[src/rtl/cfg_frame_loader.sv]
// Framed, multi-lane configuration loader on the tile daisy chain.
// Every frame is forwarded downstream one cycle late. The local config
// word is loaded on an ID match or broadcast. A readback frame streams
// the stored word back out on rb_bits.
module cfg_frame_loader #(
    parameter int                    CFG_SIZE = 32,
    parameter int                    LANES    = 1,
    parameter int                    ID_WIDTH = 8,
    parameter logic [ID_WIDTH-1:0]   ID       = '0
) (
    input  logic                clk,
    input  logic                rst,
    input  logic                cfg_in_start,
    input  logic [LANES-1:0]    cfg_bit_in,
    input  logic                cfg_bit_in_valid,
    output logic                cfg_out_start,
    output logic [LANES-1:0]    cfg_bit_out,
    output logic                cfg_bit_out_valid,
    output logic [CFG_SIZE-1:0] cfg,
    output logic                cfg_sr_pulse,
    output logic                cfg_busy,
    output logic [LANES-1:0]    rb_bits,
    output logic                rb_valid
);
    localparam int H     = ID_WIDTH + 1;
    localparam int HB    = (H + LANES - 1) / LANES;
    localparam int PB    = (CFG_SIZE + LANES - 1) / LANES;
    localparam int MAXB  = (HB > PB) ? HB : PB;
    localparam int CNT_W = $clog2(MAXB + 1);
    localparam int HW    = HB * LANES;
    localparam int PW    = PB * LANES;
    localparam logic [ID_WIDTH-1:0] BCAST = '1;

    typedef enum logic [2:0] {IDLE, HDR, LOAD, SKIP, READ} state_t;

    state_t              state_reg, state_next;
    logic [CNT_W-1:0]    cnt_reg, cnt_next;
    logic [HW-1:0]       hdr_reg, hdr_next, hdr_merged;
    logic [PW-1:0]       shadow_reg, shadow_next, shadow_merged;
    logic [CFG_SIZE-1:0] cfg_reg, cfg_next;
    logic                pulse_reg, pulse_next;
    logic                busy_reg;
    logic                rb_valid_reg, rb_valid_next;
    logic [LANES-1:0]    rb_bits_reg, rb_bits_next;
    logic                fwd_start_reg, fwd_valid_reg;
    logic [LANES-1:0]    fwd_bits_reg;
    logic [PW-1:0]       cfg_pad;
    logic                beat_ok;
    logic [ID_WIDTH-1:0] hdr_id;
    logic                hdr_rb;

    // A beat arriving together with a start pulse is forwarded but never consumed.
    assign beat_ok = cfg_bit_in_valid & ~cfg_in_start;
    assign cfg_pad = PW'(cfg_reg);
    assign hdr_id  = hdr_merged[ID_WIDTH-1:0];
    assign hdr_rb  = hdr_merged[ID_WIDTH];

    // Header/shadow images with the current beat dropped into its slot, so the
    // decode and the commit can act on the final beat in the same cycle.
    generate
        for (genvar gi = 0; gi < HB; gi++) begin : g_hdr
            assign hdr_merged[gi*LANES +: LANES] =
                (cnt_reg == CNT_W'(gi)) ? cfg_bit_in : hdr_reg[gi*LANES +: LANES];
        end
        for (genvar gi = 0; gi < PB; gi++) begin : g_shadow
            assign shadow_merged[gi*LANES +: LANES] =
                (cnt_reg == CNT_W'(gi)) ? cfg_bit_in : shadow_reg[gi*LANES +: LANES];
        end
    endgenerate

    // Unconditional one-cycle forwarding of the daisy chain.
    always_ff @(posedge clk) begin
        if (rst) begin
            fwd_start_reg <= 1'b0;
            fwd_bits_reg  <= '0;
            fwd_valid_reg <= 1'b0;
        end else begin
            fwd_start_reg <= cfg_in_start;
            fwd_bits_reg  <= cfg_bit_in;
            fwd_valid_reg <= cfg_bit_in_valid;
        end
    end

    // State and datapath registers.
    always_ff @(posedge clk) begin
        if (rst) begin
            state_reg    <= IDLE;
            cnt_reg      <= '0;
            hdr_reg      <= '0;
            shadow_reg   <= '0;
            cfg_reg      <= '0;
            pulse_reg    <= 1'b0;
            busy_reg     <= 1'b0;
            rb_valid_reg <= 1'b0;
            rb_bits_reg  <= '0;
        end else begin
            state_reg    <= state_next;
            cnt_reg      <= cnt_next;
            hdr_reg      <= hdr_next;
            shadow_reg   <= shadow_next;
            cfg_reg      <= cfg_next;
            pulse_reg    <= pulse_next;
            busy_reg     <= (state_next != IDLE);
            rb_valid_reg <= rb_valid_next;
            rb_bits_reg  <= rb_bits_next;
        end
    end

    // Next-state and datapath decisions; a start pulse always wins and restarts the header.
    always_comb begin
        state_next    = state_reg;
        cnt_next      = cnt_reg;
        hdr_next      = hdr_reg;
        shadow_next   = shadow_reg;
        cfg_next      = cfg_reg;
        pulse_next    = 1'b0;
        rb_valid_next = 1'b0;
        rb_bits_next  = '0;
        if (cfg_in_start) begin
            state_next = HDR;
            cnt_next   = '0;
        end else begin
            case (state_reg)
                HDR: begin
                    if (beat_ok) begin
                        hdr_next = hdr_merged;
                        if (cnt_reg == CNT_W'(HB - 1)) begin
                            cnt_next = '0;
                            if (!hdr_rb && (hdr_id == ID || hdr_id == BCAST)) begin
                                state_next = LOAD;
                            end else if (hdr_rb && hdr_id == ID) begin
                                state_next    = READ;
                                rb_valid_next = 1'b1;
                                rb_bits_next  = cfg_pad[LANES-1:0];
                            end else begin
                                state_next = SKIP;
                            end
                        end else begin
                            cnt_next = cnt_reg + CNT_W'(1);
                        end
                    end
                end
                LOAD: begin
                    if (beat_ok) begin
                        shadow_next = shadow_merged;
                        if (cnt_reg == CNT_W'(PB - 1)) begin
                            cfg_next   = shadow_merged[CFG_SIZE-1:0];
                            pulse_next = 1'b1;
                            state_next = IDLE;
                            cnt_next   = '0;
                        end else begin
                            cnt_next = cnt_reg + CNT_W'(1);
                        end
                    end
                end
                SKIP: begin
                    if (beat_ok) begin
                        if (cnt_reg == CNT_W'(PB - 1)) begin
                            state_next = IDLE;
                            cnt_next   = '0;
                        end else begin
                            cnt_next = cnt_reg + CNT_W'(1);
                        end
                    end
                end
                READ: begin
                    // cnt_reg is the beat currently on rb_bits; input beats are ignored here.
                    if (cnt_reg == CNT_W'(PB - 1)) begin
                        state_next = IDLE;
                        cnt_next   = '0;
                    end else begin
                        cnt_next      = cnt_reg + CNT_W'(1);
                        rb_valid_next = 1'b1;
                        rb_bits_next  = LANES'(cfg_pad >> ((int'(cnt_reg) + 1) * LANES));
                    end
                end
                default: begin
                    state_next = IDLE;
                end
            endcase
        end
    end

    assign cfg_out_start     = fwd_start_reg;
    assign cfg_bit_out       = fwd_bits_reg;
    assign cfg_bit_out_valid = fwd_valid_reg;
    assign cfg               = cfg_reg;
    assign cfg_sr_pulse      = pulse_reg;
    assign cfg_busy          = busy_reg;
    assign rb_bits           = rb_bits_reg;
    assign rb_valid          = rb_valid_reg;
endmodule

[config.mk]
export PLATFORM = ihp-sg13g2
export DESIGN_NAME = cfg_frame_loader
export DESIGN_NICKNAME = d
export VERILOG_FILES = /design/src/rtl/cfg_frame_loader.sv
export SDC_FILE = /design/constraint.sdc
export NUM_CORES = 1
export LEC_CHECK = 0
export BUFFER_PORTS_ARGS = -buffer_cell sg13g2_buf_2
export CORE_MARGIN = 24
export CORE_UTILIZATION = 50
export CTS_CLUSTER_SIZE = 8
export DETAILED_ROUTE_END_ITERATION = 8
export GPL_TIMING_DRIVEN = 0
export PLACE_DENSITY = 0.85
export SLEW_MARGIN = 20
export SYNTH_ARGS = -nofsm -noshare
export SYNTH_HDL_FRONTEND = slang
export SYNTH_SLANG_ARGS = --single-unit
[constraint.sdc]
create_clock -name clk -period 1.4 [get_ports clk]
set_input_delay 0.21 -clock clk [delete_from_list [all_inputs] [get_ports clk]]
set_output_delay 0.21 -clock clk [all_outputs]
set_load 0.05 [all_outputs]
[ihp-sg13g2_excerpts/config.mk]
# From ihp-sg13g2/config.mk (excerpt)
# A value set with ?= is a default, which the design's own settings replace.
export DONT_USE_CELLS += \
sg13g2_lgcp_1 \
sg13g2_sighold \
sg13g2_slgcp_1 \
sg13g2_dfrbp_2
export IO_PLACER_V ?= Metal2
export IO_PLACER_H ?= Metal3
export CORE_MARGIN ?= 17.5
export PLACE_DENSITY ?= 0.65
export MIN_ROUTING_LAYER    ?= Metal2
export MAX_ROUTING_LAYER    ?= Metal5
[ihp-sg13g2_excerpts/tech.lef]
# From ihp-sg13g2/lef/sg13g2_tech.lef (excerpt)
LAYER Metal2
  TYPE ROUTING ;
  DIRECTION VERTICAL ;
  PITCH 0.48 ;
  WIDTH 0.20 ;
END Metal2
LAYER Metal3
  TYPE ROUTING ;
  DIRECTION HORIZONTAL ;
  PITCH 0.42 ;
  WIDTH 0.20 ;
END Metal3
LAYER Metal4
  TYPE ROUTING ;
  DIRECTION VERTICAL ;
  PITCH 0.48 ;
  WIDTH 0.20 ;
END Metal4
LAYER Metal5
  TYPE ROUTING ;
  DIRECTION HORIZONTAL ;
  PITCH 0.42 ;
  WIDTH 0.20 ;
END Metal5
# From ihp-sg13g2/lef/sg13g2_stdcell.lef (excerpt)
SITE CoreSite
  CLASS CORE ;
  SIZE 0.48 BY 3.78 ;
END CoreSite
[ihp-sg13g2_excerpts/setRC.tcl]
# From ihp-sg13g2/setRC.tcl (excerpt)
# Resistance in kohm and capacitance in pF, per um of wire. Final timing uses extracted values instead.
set_layer_rc -layer Metal2 -resistance 2.53519E-03 -capacitance 1.69121E-04
set_layer_rc -layer Metal3 -resistance 1.54329E-03 -capacitance 1.82832E-04
set_layer_rc -layer Metal4 -resistance 6.31424E-04 -capacitance 1.66454E-04
set_layer_rc -layer Metal5 -resistance 6.84051E-04 -capacitance 8.57431E-05
set_wire_rc -signal -resistance 2.07259E-03 -capacitance 1.73072E-04
set_wire_rc -clock -resistance 2.48603E-03 -capacitance 1.44812E-04
[ihp-sg13g2_excerpts/cells.lib]
/* Excerpt of the cell library that the flow read, with its values unchanged. Cells: for some kinds
   of gate, the type with the most instances after synthesis of run 1. It also covers part of the
   worst setup path after synthesis of run 1. Delay tables are given for some arcs of that path. The
   other tables are samples, cut to their first index points. Everything else is left out. */
/* ihp-sg13g2/lib/sg13g2_stdcell_typ_1p20V_25C.lib */
library (sg13g2_stdcell_typ_1p20V_25C) {
  delay_model : table_lookup;
  capacitive_load_unit (1,pf);
  leakage_power_unit : "1pW";
  time_unit : "1ns";
  voltage_unit : "1V";
  nom_temperature : 25;
  nom_voltage : 1.2;
  operating_conditions (sg13g2_stdcell_typ_1p20V_25C) {
    process : 1;
    temperature : 25;
    voltage : 1.2;
  }
  lu_table_template (TIMING_DELAY_7x7ds1) {
    variable_1 : input_net_transition;
    variable_2 : total_output_net_capacitance;
  }
  power_lut_template (passive_POWER_7x1ds1) {
    variable_1 : input_transition_time;
  }
  cell (sg13g2_a21oi_1) {
    area : 9.072;
    cell_leakage_power : 114.477;
    pin (Y) {
      direction : "output";
      function : "!((A1*A2)+B1)";
    }
    pin (A1) {
      direction : "input";
      capacitance : 0.00301392;
      rise_capacitance : 0.00298592;
      fall_capacitance : 0.00304192;
    }
    pin (A2) {
      direction : "input";
      capacitance : 0.00304949;
      rise_capacitance : 0.00309582;
      fall_capacitance : 0.00300316;
    }
    pin (B1) {
      direction : "input";
      capacitance : 0.00287829;
      rise_capacitance : 0.0029488;
      fall_capacitance : 0.00280779;
    }
  }
  cell (sg13g2_and3_2) {
    area : 12.7008;
    pin (X) {
      direction : "output";
      function : "(A*B*C)";
      timing () {
        related_pin : "B";
        timing_sense : positive_unate;
        timing_type : combinational;
        cell_rise (TIMING_DELAY_7x7ds1) {
          index_1 ("0.0186, 0.0966, 0.174, 0.3294, 0.6408, 1.263, 2.5074");
          index_2 ("0.001, 0.0468, 0.078, 0.1296, 0.216, 0.36, 0.6");
          values ( \
            "0.121094, 0.210044, 0.255274, 0.32805, 0.448608, 0.648675, 0.982184", \
            "0.153584, 0.242931, 0.288392, 0.361214, 0.481827, 0.681967, 1.01656", \
            "0.179479, 0.270298, 0.315952, 0.388795, 0.509439, 0.709676, 1.04321", \
            "0.220003, 0.314374, 0.360346, 0.433504, 0.554166, 0.754666, 1.08818", \
            "0.280307, 0.381701, 0.428512, 0.500585, 0.62096, 0.820976, 1.15489", \
            "0.364509, 0.480918, 0.528895, 0.600924, 0.720674, 0.920686, 1.25366", \
            "0.480071, 0.618376, 0.672422, 0.747682, 0.869313, 1.06818, 1.39952" \
          );
        }
      }
    }
    pin (A) {
      direction : "input";
      capacitance : 0.00255446;
      rise_capacitance : 0.00255073;
      fall_capacitance : 0.00255819;
    }
    pin (B) {
      direction : "input";
      capacitance : 0.00252396;
      rise_capacitance : 0.00257083;
      fall_capacitance : 0.00247709;
    }
    pin (C) {
      direction : "input";
      capacitance : 0.00252784;
      rise_capacitance : 0.00258596;
      fall_capacitance : 0.00246972;
    }
  }
  cell (sg13g2_dfrbpq_1) {
    area : 48.9888;
    cell_leakage_power : 510.516;
    pin (Q) {
      direction : "output";
      function : "IQ";
    }
    pin (CLK) {
      direction : "input";
      capacitance : 0.00276968;
      rise_capacitance : 0.00296935;
      fall_capacitance : 0.00253673;
      internal_power () {
        rise_power (passive_POWER_7x1ds1) {
          index_1 ("0.0186, 0.0966");
          values ( \
            "0.0110468, 0.0106605" \
          );
        }
      }
    }
    pin (D) {
      direction : "input";
      capacitance : 0.00141962;
      rise_capacitance : 0.00140953;
      fall_capacitance : 0.00142972;
    }
    pin (RESET_B) {
      direction : "input";
      capacitance : 0.00508666;
      rise_capacitance : 0.00509659;
      fall_capacitance : 0.00507838;
    }
    ff (IQ,IQN) {
      clear : "RESET_B'";
      clocked_on : "CLK";
      next_state : "D";
    }
  }
  cell (sg13g2_nand2_1) {
    area : 7.2576;
    cell_leakage_power : 81.2456;
    pin (Y) {
      direction : "output";
      function : "!(A*B)";
    }
    pin (A) {
      direction : "input";
      capacitance : 0.00288593;
      rise_capacitance : 0.00292764;
      fall_capacitance : 0.00284422;
    }
    pin (B) {
      direction : "input";
      capacitance : 0.00297812;
      rise_capacitance : 0.00309603;
      fall_capacitance : 0.0028602;
    }
  }
  cell (sg13g2_nor4_2) {
    area : 21.7728;
    pin (Y) {
      direction : "output";
      function : "!(A+B+C+D)";
      timing () {
        related_pin : "A";
        timing_sense : negative_unate;
        timing_type : combinational;
        cell_rise (TIMING_DELAY_7x7ds1) {
          index_1 ("0.0186, 0.0966, 0.174, 0.3294, 0.6408, 1.263, 2.5074");
          index_2 ("0.001, 0.0468, 0.078, 0.1296, 0.216, 0.36, 0.6");
          values ( \
            "0.111204, 0.386114, 0.570494, 0.875226, 1.38517, 2.23498, 3.65122", \
            "0.13666, 0.41212, 0.597162, 0.9026, 1.41326, 2.26325, 3.67965", \
            "0.153314, 0.431654, 0.616906, 0.92241, 1.43355, 2.28362, 3.69974", \
            "0.175937, 0.465974, 0.651832, 0.95763, 1.47227, 2.31937, 3.73643", \
            "0.202236, 0.523651, 0.715443, 1.02435, 1.53574, 2.3867, 3.80406", \
            "0.226634, 0.61119, 0.819002, 1.14323, 1.66535, 2.51877, 3.93516", \
            "0.251214, 0.738489, 0.981652, 1.3404, 1.89618, 2.77534, 4.20275" \
          );
        }
      }
    }
    pin (A) {
      direction : "input";
      capacitance : 0.00575888;
      rise_capacitance : 0.00569235;
      fall_capacitance : 0.0058254;
    }
    pin (B) {
      direction : "input";
      capacitance : 0.00571716;
      rise_capacitance : 0.00569981;
      fall_capacitance : 0.0057345;
    }
    pin (C) {
      direction : "input";
      capacitance : 0.00567206;
      rise_capacitance : 0.00570015;
      fall_capacitance : 0.00564397;
    }
    pin (D) {
      direction : "input";
      capacitance : 0.00553397;
      rise_capacitance : 0.00571868;
      fall_capacitance : 0.00534926;
    }
  }
}
* Yosys cells after proc, flatten, opt, wreduce, memory -nomap -nowiden *
Cells that the tools add are included.

cells by class
  equal/unequal tests = 38
  mux-type cells = 67
  bitwise operators = 4
  shift-type cells = 1
  reductions and logical operators = 15
  add/subtract/negate cells = 2

operator list
  kind                   count
  $eq A6 B5 Y1 const B   16
  $mux W1                52
  $eq A6 B4 Y1 const B   8
  $shr A32 B7 Y1         1
  $eq A6 B3 Y1 const B   4
  $mux W6                4
  $mux W3                7
  $pmux W6 S3            1
  $eq A6 B2 Y1 const B   2
  $pmux W3 S3            1
  $reduce_and A3 Y1      3
  $eq A8 B8 Y1 const B   1
  $logic_not A8 Y1       1
  $add A6 B1 Y7 const B  1
  $add A6 B1 Y6 const B  1
  $eq A3 B2 Y1 const B   2
  $eq A6 B1 Y1 const B   1
  $logic_not A6 Y1       1
  $reduce_bool A3 Y1     2
  $pmux W1 S2            2
  $reduce_and A4 Y1      1
  $reduce_or A2 Y1       2
  $reduce_or A4 Y1       1
  $eq A3 B1 Y1 const B   1
  8 further kinds        11

word-level totals
  output and inout bits = 39
  word-level logic and storage cells = 139
  bits of input ports = 5
  register bits after elaboration = 89

* Logic depth before layout (Yosys ltp) *
Gate-level depths: netlist of run 1.

  word-level depth = 11
  mapped depth = 9
  mapped depth without buffers = 6

* Worst setup path after synthesis of run 1 *
Ideal clock, no wire load.

  path type = reg-to-reg
  start point = register cnt_reg[0]
  end point = register rb_bits_reg, in the netlist rb_bits
  data required time = 1.282 ns
  cell stages (with the launch flop) = 10
  path buffers = 3
  slack = 0.038 ns
  library setup time = 0.118 ns
  arrival = 1.243 ns
  period minus slack after synthesis = 1.362 ns
  path through = dfrbpq_1 buf_16 nor4_2 buf_8 nand3_1 buf_4 a221oi_1 nor2b_2 and3_2 a21o_1

on the way
  word-level cells in the longest chain between the ends = 9
  elaborated cells on any way between the ends = 33
  classes of those cells = 1 x add/sub; 10 x eq/ne; 1 x shift; 15 x mux; 6 x reduce/logical

ends and longest elaborated chain
  item                                                                   line  text
  start: declaration                                                     37    logic [CNT_W-1:0] cnt_reg, cnt_next;
  start signal: assignment                                               98    cnt_reg <= cnt_next;
  parallel branches: the longest is 8 deep, another holds $add A6 B1 Y7  n/a
  $pmux W1 S2 *                                                          123   case (state_reg)
  end signal: assignment                                                 105   rb_bits_reg <= rb_bits_next;
  end: declaration                                                       44    logic [LANES-1:0] rb_bits_reg, rb_bits_next;

Mark *: on every way between the ends.
A chain may end at the register's enable or synchronous reset.

* Worst setup path in the final report of run 1 *
  start point = register cnt_reg[3]
  end point = register state_reg[1]

on the way
  word-level cells in the longest chain between the ends = 10
  elaborated cells on any way between the ends = 33
  classes of those cells = 10 x eq/ne; 17 x mux; 6 x reduce/logical

ends and longest elaborated chain
  item                                                              line      text
  $eq A6 B1 Y1 (tied with other cells)                              63        (cnt_reg == CNT_W'(gi)) ? cfg_bit_in : hdr_reg[gi*LANES +: LANES];
  $mux W1                                                           63
  $logic_not A8 Y1 / $eq A8 B8 Y1 (equally long branches)           129, 131
  $logic_and A1 B1 Y1 / $logic_or A1 B1 Y1 (equally long branches)  131, 129
  $mux W3 / $logic_and A1 B1 Y1 (equally long branches)             131, 129
  $mux W3                                                           129       if (!hdr_rb && (hdr_id == ID || hdr_id == BCAST)) begin
  $mux W3                                                           127       if (cnt_reg == CNT_W'(HB - 1)) begin
  $mux W3                                                           125       if (beat_ok) begin
  $pmux W3 S3 *                                                     123
  $mux W3 *                                                         119       if (cfg_in_start) begin
  end signal: assignment                                            97        state_reg <= state_next;
  end: declaration                                                  36        state_t state_reg, state_next;

Mark *: on every way between the ends. The rest lies on a longest branch, timed or not.

* Use of the excerpt's cells after synthesis of run 1 *
cells by type
  library cell      count  area (µm²)
  nand2_1           98     711.2
  dfrbpq_1          88     4311.0
  a21oi_1           63     571.5
  nor4_2            1      21.8
  and3_2            1      12.7
  other types (33)  350    3741.2
  total             601    9369.5

* Worst setup path after synthesis of run 1, arc by arc *
Ideal clock, no wire load.

start of the path
  path type = reg-to-reg
  launch clock arrival = 0.0000 ns

arcs
  library cell  arc       edge in and out  slew at the input (ns)  fanout  output load (pF)  arc delay (ns)
  dfrbpq_1      CLK to Q  rise to fall     0.0000                  1       0.0168            0.1839
  buf_16        A to X    fall to fall     0.0597                  9       0.0355            0.0888
  nor4_2        A to Y    fall to rise     0.0240                  1       0.0087            0.1592
  buf_8         A to X    rise to rise     0.1365                  10      0.0295            0.1179
  nand3_1       C to Y    rise to fall     0.0335                  1       0.0036            0.0776
  buf_4         A to X    fall to fall     0.0568                  5       0.0154            0.0908
  a221oi_1      A2 to Y   fall to rise     0.0281                  1       0.0027            0.1377
  nor2b_2       B_N to Y  rise to rise     0.1047                  3       0.0080            0.1399
  and3_2        B to X    rise to rise     0.0574                  3       0.0078            0.1504
  a21o_1        A2 to X   rise to rise     0.0445                  1       0.0014            0.0970

end of the path
  arrival = 1.2432 ns
  data required time = 1.2816 ns
  slack = 0.0383 ns

==> impl_metrics.env, run 1 <==
export IMPL_clock_path_buffers=2
export IMPL_final_common_cell="tiehi"
export IMPL_p_leak_nw=457
export IMPL_fin_tns_setup_ns=-0.426
export IMPL_grt_pass1_wl_um=37700
export IMPL_nWellTaps=0
export IMPL_cts_tree="built"
export IMPL_io_pins=44
export IMPL_die_w_um=185
export IMPL_synth_largest_area_cell="dfrbpq_1"
export IMPL_timing_slew_headroom=0.880
export IMPL_placeableCoreArea_um2=18100
export IMPL_grt_busiest_layer="Metal2"
export IMPL_synthDominantCellAreaShare=0.460
export IMPL_wl_um=26600
export IMPL_io_buffers=42
export IMPL_ir_worst_vdd_mv=9.90
export IMPL_final_cell_mix="88 x tiehi, 83 x nand2_1, 82 x dfrbpq_1"
export IMPL_synth_area_top_cells="dfrbpq_1 46%, nand2_1 7.6%, a21oi_1 6.1%, mux2_1 5.0%, o21ai_1 4.4%"
export IMPL_post_route_cells_drive_above_1_share=0.226
export IMPL_fmax_ghz=0.686
export IMPL_synth_cell_types=38
export IMPL_cap_violations=0
export IMPL_cts_root_buf="buf_4"
export IMPL_syn_area_um2=9370
export IMPL_start_util=0.518
export IMPL_worstHoldPathType="in -> reg"
export IMPL_gr_usage_metal3=0.153
export IMPL_grt_max_degree=17
export IMPL_fin_cells=835
export IMPL_die_y_um=185
export IMPL_nNetsFinal=834
export IMPL_yosys_warnings=1
export IMPL_dp_hpwl_um=18400
export IMPL_htree_levels=4
export IMPL_critPathKind="reg -> reg"
export IMPL_overflow=0
export IMPL_rows=35
export IMPL_yosysSeqAreaShare=0.460
export IMPL_synthCells=601
export IMPL_clkLatencyLatePin_ns=0.34
export IMPL_grt_pass1_vias=5185
export IMPL_setup_viol=25
export IMPL_synthFlopType="dfrbpq_1"
export IMPL_cp_max_fo=5
export IMPL_place_gp_congestion=0.535
export IMPL_viasPerCell=6.67
export IMPL_skew_ns=0.00410
export IMPL_outcome="complete, but fails checks"
export IMPL_grtUsagemetal4=0.00649
export IMPL_drtIter0Drc=513
export IMPL_violations="max-fanout violations, negative setup slack"
export IMPL_powerDensity_nw_per_um2=429
export IMPL_place_inst=773
export IMPL_fin_area_um2=12100
export IMPL_slowest_delay_ns=0.18
export IMPL_start_kind="flip-flop"
export IMPL_antenna_found_initial=0
export IMPL_die_area_um2=34200
export IMPL_crit_chain="buf_8, buf_1, nor2_2, nand3_1, buf_1, a221oi_1, nor2b_2, buf_1, and3_1, o21ai_1"
export IMPL_place_ws_ns=-0.677
export IMPL_fin_crit_ns=1.46
export IMPL_avgSynthCellArea_um2=15.6
export IMPL_numCtsBuffers=17
export IMPL_critPathArrivalTime_ns=1.68
export IMPL_post_route_period_util=1.04
export IMPL_routedWlPerCell_um=31.9
export IMPL_rsz0062_at_grt="yes"
export IMPL_r2r_slack_ns=-0.06
export IMPL_hold_violations=0
export IMPL_diodes=0
export IMPL_cts_clk_slew_worst_paths_ns=0.04
export IMPL_drv_fanout=1
export IMPL_vias=5570
export IMPL_slew_viol_final=0
export IMPL_cp_end_kind="flip-flop"
export IMPL_finish_utilization=0.671
export IMPL_crit_top_cell="buf_1"
export IMPL_postRouteAntennaNets=0
export IMPL_timing_final_ws_setup_ns=-0.0582
export IMPL_dr_pass1_iters=4
export IMPL_areaGrowthSynthToFinish_pct=29.6
export IMPL_max_slew_worst_pin_slew_ns=0.301
export IMPL_largest_register_ffs=32
export IMPL_slowest_stage="dfrbpq_1"
export IMPL_ys_ff_latch=88
export IMPL_drc=0
export IMPL_grt_util_metal2=0.247
export IMPL_clock_sinks=88
export IMPL_post_dp_cell_area_um2=10700
export IMPL_grt_total_usage=0.0992
export IMPL_worstPathRequired_ns=1.62
==> layout make-up <==
type / instances / area [um2]
sequential: 88 / 4320
clock inverter: 8 / 43.5
timing repair buffer: 126 / 1390
buffer: 50 / 581
clock buffer: 17 / 392
inverter: 8 / 45.4
fill: 830 / 5950
multi-input combinational: 450 / 4740
tie: 88 / 639
==> cell usage after synthesis, drive strengths merged (3+ instances only) <==
cell / number
and2: 7
nand3: 27
a221oi: 4
or2: 6
or3: 4
nor2b: 23
o21ai: 45
nand3b: 4
nor4: 11
a21oi: 63
nand2b: 12
nor2: 58
buf: 54
mux4: 8
and3: 3
dfrbpq: 88
nor3: 21
mux2: 26
inv: 8
nand2: 99
nand4: 18
a21o: 3
==> power breakdown <==
part / switching [mW] / internal [mW] / total (mW)
Clock: 0.692 / 0.880 / 1.57
Combinational: 0.160 / 0.0587 / 0.219
Sequential: 0.00493 / 3.41 / 3.41
Total: 0.857 / 4.35 / 5.21
==> layer usage <==
metal / up-vias / wire length (um)
Metal1: 2530 / -
Metal2: 2531 / 12000
Metal3: 484 / 11100
Metal4: 25 / 3260
Metal5: - / 226
==> worst paths after layout <==
check | from | endpoint | cells after the start
max | cnt_reg[3]$_SDFFE_PP0P_ | state_reg[1]$_SDFF_PP0_ | 10
max reg2reg | cnt_reg[3]$_SDFFE_PP0P_ | state_reg[1]$_SDFF_PP0_ | 10
min reg2reg | cfg[9]$_SDFFE_PP0P_ | cfg[9]$_SDFFE_PP0P_ | 2
min | cfg_in_start | cfg_out_start$_SDFF_PP0_ | 2
==> critical path: cells and delay by family, from the launching register on <==
kind            cells  cell delay (ns)
simple gates        4             0.54
compound gates      2             0.24
buf+inv             4             0.40
flops               1             0.18
==> repair_timing <==
| action | in CTS | in global routing |
|---|---|---|
| setup buffers | 19 | 23 |
| gates resized for setup | 74 | 83 |
| pin swaps | 12 | 22 |
| endpoints found under the setup margin | 80 | 72 |
| hold buffers | 0 | 0 |
==> metrics by stage <==
step	hold slack [ns]	power, mW
global route	0.0398	5.32
finish	0.0691	5.21
CTS	0.0444	5.18
global placement	0.293	3.62
floorplan	0.278	3.57
detailed placement	0.298	3.64
==> logic make-up (layout without fill, tap and decap cells) <==
kind of cell	after synthesis	count (layout)	synth area share
AND/OR/NAND/NOR	296	296	0.273
buffers and inverters	62	209	0.0616
other	1	88	0.000775
multiplexers	34	34	0.0829
XOR/XNOR	3	3	0.00465
flip-flops	88	88	0.460
AO/OA/AOI/OAI	117	117	0.117
Note: power is estimated with default switching activity, not from simulation.
==> run 2, diff against run 1 <==
Settings changed: SKIP_LAST_GASP set to 1.
==> run 2 against run 1 <==
- the flow still finishes with violations (max-fanout violations, negative setup slack)
- total power about the same
- hold slack about the same
- largest power group unchanged
- combinational power barely moved
- clock power is essentially flat
- register-to-register slack got worse by 0.12 ns
- setup slack worse by 0.12 ns
- via count up 1.7%
- clock skew shrank 0.00052 ns
- global-route usage unchanged
- non-clock buffer count increased by 3
- sequential cell count stayed put
- critical path type unchanged
- die area is the same
==> impl_metrics.env, run 2 (synthesis gave the netlist of run 1 again) <==
export IMPL_die_y_um=185
export IMPL_grt_total_usage=0.0992
export IMPL_cts_tree="built"
export IMPL_rows=35
export IMPL_hold_violations=0
export IMPL_numCtsBuffers=17
export IMPL_areaGrowthSynthToFinish_pct=32.4
export IMPL_worstPathRequired_ns=1.62
export IMPL_die_w_um=185
export IMPL_routedWlPerCell_um=32.6
export IMPL_fmax_ghz=0.632
export IMPL_nWellTaps=0
export IMPL_seq_power_share=0.655
export IMPL_dp_hpwl_um=18400
export IMPL_io_buffers=42
export IMPL_post_route_cells_drive_above_1_share=0.237
export IMPL_timing_final_ws_setup_ns=-0.181
export IMPL_start_kind="flip-flop"
export IMPL_start_util=0.518
export IMPL_fillers=801
export IMPL_drtIter0Drc=594
export IMPL_timing_slew_headroom=0.860
export IMPL_critical_path_top_delay_family="compound AO/OA/AOI/OAI gates"
export IMPL_slowest_delay_ns=0.33
export IMPL_regArea_um2=4320
export IMPL_nNetsFinal=837
export IMPL_swShare=0.165
export IMPL_largest_register_ffs=32
export IMPL_clkLatencyLatePin_ns=0.34
export IMPL_ir_worst_vdd_mv=8.13
export IMPL_io_pins=44
export IMPL_grt_max_degree=17
export IMPL_clock_sinks=88
export IMPL_powerDensity_nw_per_um2=420
export IMPL_min_from="cfg_bit_in_valid"
export IMPL_critPathKind="reg -> reg"
export IMPL_die_area_um2=34200
export IMPL_fin_crit_ns=1.58
export IMPL_crit_chain="buf_16, buf_4, buf_8, buf_2, buf_8, mux4_1, a221oi_1, nor4_2, a21o_1"
export IMPL_r2r_start="cnt_reg[0]$_SDFFE_PP0P_"
export IMPL_cp_startpoint="cnt_reg[0]$_SDFFE_PP0P_"
export IMPL_setup_viol=28
export IMPL_violations="max-fanout violations, negative setup slack"
export IMPL_p_clk_frac=0.302
export IMPL_cp_max_fo=8
export IMPL_worstHoldPathType="in -> reg"
export IMPL_outcome="complete, but fails checks"
export IMPL_max_slew_worst_pin_slew_ns=0.352
export IMPL_antenna_found_initial=0
export IMPL_place_gp_congestion=0.535
export IMPL_p_int_mw=4.35
export IMPL_critPathArrivalTime_ns=1.81
export IMPL_post_route_period_util=1.13
export IMPL_htree_levels=4
export IMPL_p_leak_nw=452
export IMPL_slew_viol_final=0
export IMPL_cts_root_buf="buf_4"
export IMPL_final_common_cell="tiehi"
export IMPL_cp_end_kind="flip-flop"
export IMPL_fin_area_um2=12400
export IMPL_slowest_stage="a221oi_1"
export IMPL_drv_fanout=1
export IMPL_cts_clk_slew_worst_paths_ns=0.04
export IMPL_clock_path_buffers=2
export IMPL_dr_pass1_iters=5
export IMPL_grt_pass1_vias=5183
export IMPL_post_dp_cell_area_um2=10700
export IMPL_skew_ns=0.00358
export IMPL_drc=0
export IMPL_comb_power_share=0.042
export IMPL_vias=5662
export IMPL_diodes=0
export IMPL_crit_top_cell="buf_8"
export IMPL_path_buf_inv=5
export IMPL_grt_pass1_wl_um=37700
export IMPL_cap_violations=0
export IMPL_overflow=0
export IMPL_postRouteAntennaNets=0
export IMPL_place_ws_ns=-0.677
export IMPL_final_cell_mix="88 x tiehi, 81 x dfrbpq_1, 75 x buf_1, 75 x nand2_1, 61 x buf_2"
export IMPL_wl_um=27300
export IMPL_viasPerCell=6.76
export IMPL_rsz0062_at_grt="yes"
export IMPL_multi_input_area_um2=4760
export IMPL_power_switching_mw=0.860
export IMPL_placeableCoreArea_um2=18100
==> run 2: changes by cell type in the layout (fill, tap and decap cells not counted), sizes merged <==
cell	before	now
buf	193	196
==> run 2: area by class of cell <==
type,instances,area share
flip-flops and latches,88,0.349
multi-input cells,450,0.384
clock buffers,17,0.0316
repair buffers,129,0.123
plain buffers,50,0.0535
inverters,8,0.00366
tie cells,88,0.0515
clock inverters,8,0.00351
==> run 2: power by group through the flow <==
stage | Combinational, mW | Clock, mW | Sequential, mW
3_5_place_dp | 0.190 | 0 | 3.45
6_report | 0.221 | 1.57 | 3.41
2_1_floorplan | 0.111 | 0 | 3.46
3_3_place_gp | 0.169 | 0 | 3.45
5_1_grt | 0.237 | 1.68 | 3.41
4_1_cts | 0.200 | 1.57 | 3.41
==> run 2: worst paths after layout <==
path / endpoint / cells past startpoint / slack [ns]
max: rb_bits$_SDFF_PP0_ / 9 / -0.18
min: cfg_bit_out_valid$_SDFF_PP0_ / 2 / 0.07
max reg2reg: rb_bits$_SDFF_PP0_ / 9 / -0.18
min reg2reg: cfg[9]$_SDFFE_PP0P_ / 2 / 0.31
==> run 2: per-stage QoR <==
stage | hold slack, ns | instances | utilization | setup TNS (ns) | total power, mW
after floorplan | 0.278 | 688 | - | 0 | 3.57
after global routing | 0.0391 | 838 | 0.685 | -2.77 | 5.33
after detailed placement | 0.298 | 773 | 0.591 | -30.64 | 3.64
final | 0.0687 | 838 | 0.685 | -0.700 | 5.21
after global placement | 0.293 | 730 | 0.574 | -3.05 | 3.62
after CTS | 0.0444 | 815 | 0.637 | -0.349 | 5.18
==> run 2: per-layer routing <==
layer | routed length, um | part of all wire | vias to the layer above | track usage
Metal5 | 119 | 0.0044 | - | 0.000938
Metal4 | 3440 | 0.13 | 19 | 0.00649
Metal3 | 11100 | 0.41 | 504 | 0.154
Metal2 | 12600 | 0.46 | 2595 | 0.246
Metal1 | - | - | 2544 | -
==> run 2: timing repair <==
action / CTS / global route
pin swaps: 12 / 29
hold buffers: 0 / 0
setup buffers: 19 / 26
gates resized for setup: 73 / 105
endpoints found under the setup margin: 80 / 75
==> run 3, diff against run 2 <==
Settings changed: ABC_AREA set to 1, CAP_MARGIN set to 10, GPL_TIMING_DRIVEN 0 to unset, PLACE_DENSITY 0.85 to 0.86.
==> run 3 against run 2 <==
- the run still ends with max-fanout violations, negative setup slack unresolved
- first-iteration DRC count decreased by 21%
- sequential share of layout area grew 5.7 points
- non-clock buffer count fell by 14
- utilization decreased by 2.6 points
- wire length decreased by 27%
- sequential cell count is the same
- setup slack better by 0.082 ns
- cell area decreased by 14%
- critical path depth increased by 4
- critical path type unchanged
==> impl_metrics.env, run 3 <==
export IMPL_final_common_cell="buf_1"
export IMPL_dr_pass1_iters=5
export IMPL_hold_depth=3
export IMPL_ys_ff_latch=88
export IMPL_rows=33
export IMPL_wl_um=19900
export IMPL_setup_viol=5
export IMPL_multi_input_area_um2=3580
export IMPL_grt_pass1_wl_um=29700
export IMPL_yosys_warnings=1
export IMPL_synth_cell_types=24
export IMPL_ir_worst_vdd_mv=6.17
export IMPL_regArea_um2=4320
export IMPL_synth_largest_area_cell="dfrbpq_1"
export IMPL_die_w_um=178
export IMPL_diodes=0
export IMPL_htree_levels=4
export IMPL_violations="max-fanout violations, negative setup slack"
export IMPL_viasPerCell=6.13
export IMPL_r2r_slack_ns=-0.1
export IMPL_synth_commonest_cells="92 x o21ai_1, 88 x dfrbpq_1, 84 x a21oi_1"
export IMPL_post_route_period_util=1.07
export IMPL_post_route_cells_drive_above_1_share=0.173
export IMPL_placeableCoreArea_um2=16200
export IMPL_clock_sinks=88
export IMPL_drc=0
export IMPL_routed_wl_metal3_um=8550
export IMPL_skew_ns=0.0129
export IMPL_start_util=0.520
export IMPL_cp_max_fo=7
export IMPL_nNetsFinal=810
export IMPL_min_from="cfg_bit_in_valid"
export IMPL_timing_slew_headroom=0.855
export IMPL_cts_tree="built"
export IMPL_r2r_start="cnt_reg[4]$_SDFFE_PP0P_"
export IMPL_hold_buffers=0
export IMPL_yosysMostFrequentCell="o21ai_1"
export IMPL_worstHoldPathType="in -> reg"
export IMPL_overflow=0
export IMPL_grt_max_degree=17
export IMPL_r2r_end="cfg_busy$_SDFF_PP0_"
export IMPL_wl_metal4_um=1700
export IMPL_areaGrowthSynthToFinish_pct=26.9
export IMPL_die_area_um2=31500
export IMPL_slew_viol_final=0
export IMPL_whs_endpoint="cfg_bit_out_valid$_SDFF_PP0_"
export IMPL_max_slew_worst_pin_slew_ns=0.364
export IMPL_grt_total_usage=0.0824
export IMPL_place_gp_congestion=0.517
export IMPL_fmax_ghz=0.667
export IMPL_dp_hpwl_um=14300
export IMPL_timing_final_ws_setup_ns=-0.0993
export IMPL_drv_fanout=1
export IMPL_fin_crit_ns=1.50
export IMPL_grt_pass1_vias=4707
export IMPL_worstPathRequired_ns=1.61
export IMPL_hold_violations=0
export IMPL_critPathKind="reg -> reg"
export IMPL_fin_tns_setup_ns=-0.419
export IMPL_cp_end_kind="flip-flop"
export IMPL_yosysSeqAreaShare=0.513
export IMPL_critPathArrivalTime_ns=1.71
export IMPL_drtIter0Drc=468
export IMPL_metal2_length_um=9590
export IMPL_die_y_um=178
export IMPL_io_pins=44
export IMPL_p_leak_nw=402
export IMPL_synth_area_top_cells="dfrbpq_1 51%, o21ai_1 9.9%, a21oi_1 9.1%, nand2_1 6.0%, nor2_1 6.0%"
export IMPL_cts_root_buf="buf_4"
export IMPL_synthCells=571
export IMPL_syn_area_um2=8400
export IMPL_place_ws_ns=-0.148
export IMPL_start_kind="flip-flop"
export IMPL_io_buffers=43
export IMPL_powerDensity_nw_per_um2=484
export IMPL_synthFlopType="dfrbpq_1"
export IMPL_fillers=814
export IMPL_clkLatencyLatePin_ns=0.35
export IMPL_postRouteAntennaNets=0
export IMPL_rr_worst_depth=13
export IMPL_clock_path_buffers=2
export IMPL_antenna_found_initial=0
export IMPL_rsz0062_at_grt="yes"
export IMPL_largest_register_ffs=32
export IMPL_nWellTaps=0
export IMPL_outcome="complete, but fails checks"
export IMPL_cts_clk_slew_worst_paths_ns=0.04
export IMPL_vias=4968
export IMPL_final_cell_mix="99 x buf_1, 92 x o21ai_1, 88 x tiehi"
export IMPL_cap_violations=0
export IMPL_numCtsBuffers=17
export IMPL_routedWlPerCell_um=24.5
export IMPL_avgSynthCellArea_um2=14.7
export IMPL_synthDominantCellAreaShare=0.513
-- run 3: area by class of cell --
| class | count | area share |
|---|---|---|
| sequential | 88 | 0.405 |
| multi-input combinational | 400 | 0.336 |
| inverter | 45 | 0.0250 |
| tie | 88 | 0.0599 |
| clock inverter | 8 | 0.00409 |
| clock buffer | 17 | 0.0368 |
| timing repair buffer | 165 | 0.133 |
-- run 3: worst max path at each step --
stage                                 start                   to  slack [ns]  cells past startpoint
global placement    cnt_reg[0]$_SDFFE_PP0P_   rb_bits$_SDFF_PP0_       -0.12                     10
finish              cnt_reg[4]$_SDFFE_PP0P_  cfg_busy$_SDFF_PP0_        -0.1                     13
floorplan           cnt_reg[2]$_SDFFE_PP0P_   rb_bits$_SDFF_PP0_        0.13                     12
CTS                 cnt_reg[4]$_SDFFE_PP0P_   rb_bits$_SDFF_PP0_      -0.003                     11
global route        cnt_reg[3]$_SDFFE_PP0P_   rb_bits$_SDFF_PP0_       -0.20                     10
detailed placement  cnt_reg[0]$_SDFFE_PP0P_   rb_bits$_SDFF_PP0_       -0.15                     10
-- run 3: routing by layer --
metal,up-vias,GRT usage,part of all wire
Metal1,2387,-,-
Metal2,2276,0.199,0.48
Metal4,7,0.00720,0.086
Metal3,298,0.131,0.43
Metal5,-,0,0.0015
-- run 3: kinds of logic after synthesis --
| kind of cell | count (synthesis) | share of synthesized area |
|---|---|---|
| and+or+nand+nor | 205 | 0.196 |
| buffers and inverters | 82 | 0.0735 |
| AOI/OAI and AO/OA | 195 | 0.216 |
| other | 1 | 0.000864 |
| DFF | 88 | 0.513 |
-- run 3: stage by stage --
stage | std cells | total power [mW] | cell area (um2) | util | hold slack [ns]
finish | 811 | 5.16 | 10700 | 0.659 | 0.0379
global route | 811 | 5.30 | 10700 | 0.659 | 0.0226
global placement | 753 | 3.63 | 9790 | 0.605 | 0.302
floorplan | 658 | 3.59 | 9030 | - | 0.290
CTS | 787 | 5.16 | 10300 | 0.639 | 0.0258
detailed placement | 753 | 3.64 | 9790 | 0.605 | 0.319
-- run 3: repair_timing --
item | in CTS | in global routing
gates resized for setup | 12 | 37
pin swaps | 5 | 26
endpoints found under the setup margin | 28 | 32
setup buffers | 9 | 26
cloned | 0 | 0
-- run 3: report_power, final --
part           switching, mW  total (mW)  internal [mW]
registers            0.00899        3.43           3.42
logic                  0.141       0.193         0.0525
clock network          0.657        1.54          0.880
-- run 3: worst max-delay path: stages (launching register included) --
cell and delay (ns):
dfrbpq_2 0.20, nor2_2 0.14, buf_1 0.11, nand3_1 0.16, o21ai_1 0.24, nand2_1 0.10, nor2_1 0.07, nand2_1 0.08
nand2_2 0.04, nand2_2 0.05, nand2_2 0.04, nand2_2 0.05, nand2_2 0.04, nand3_1 0.07
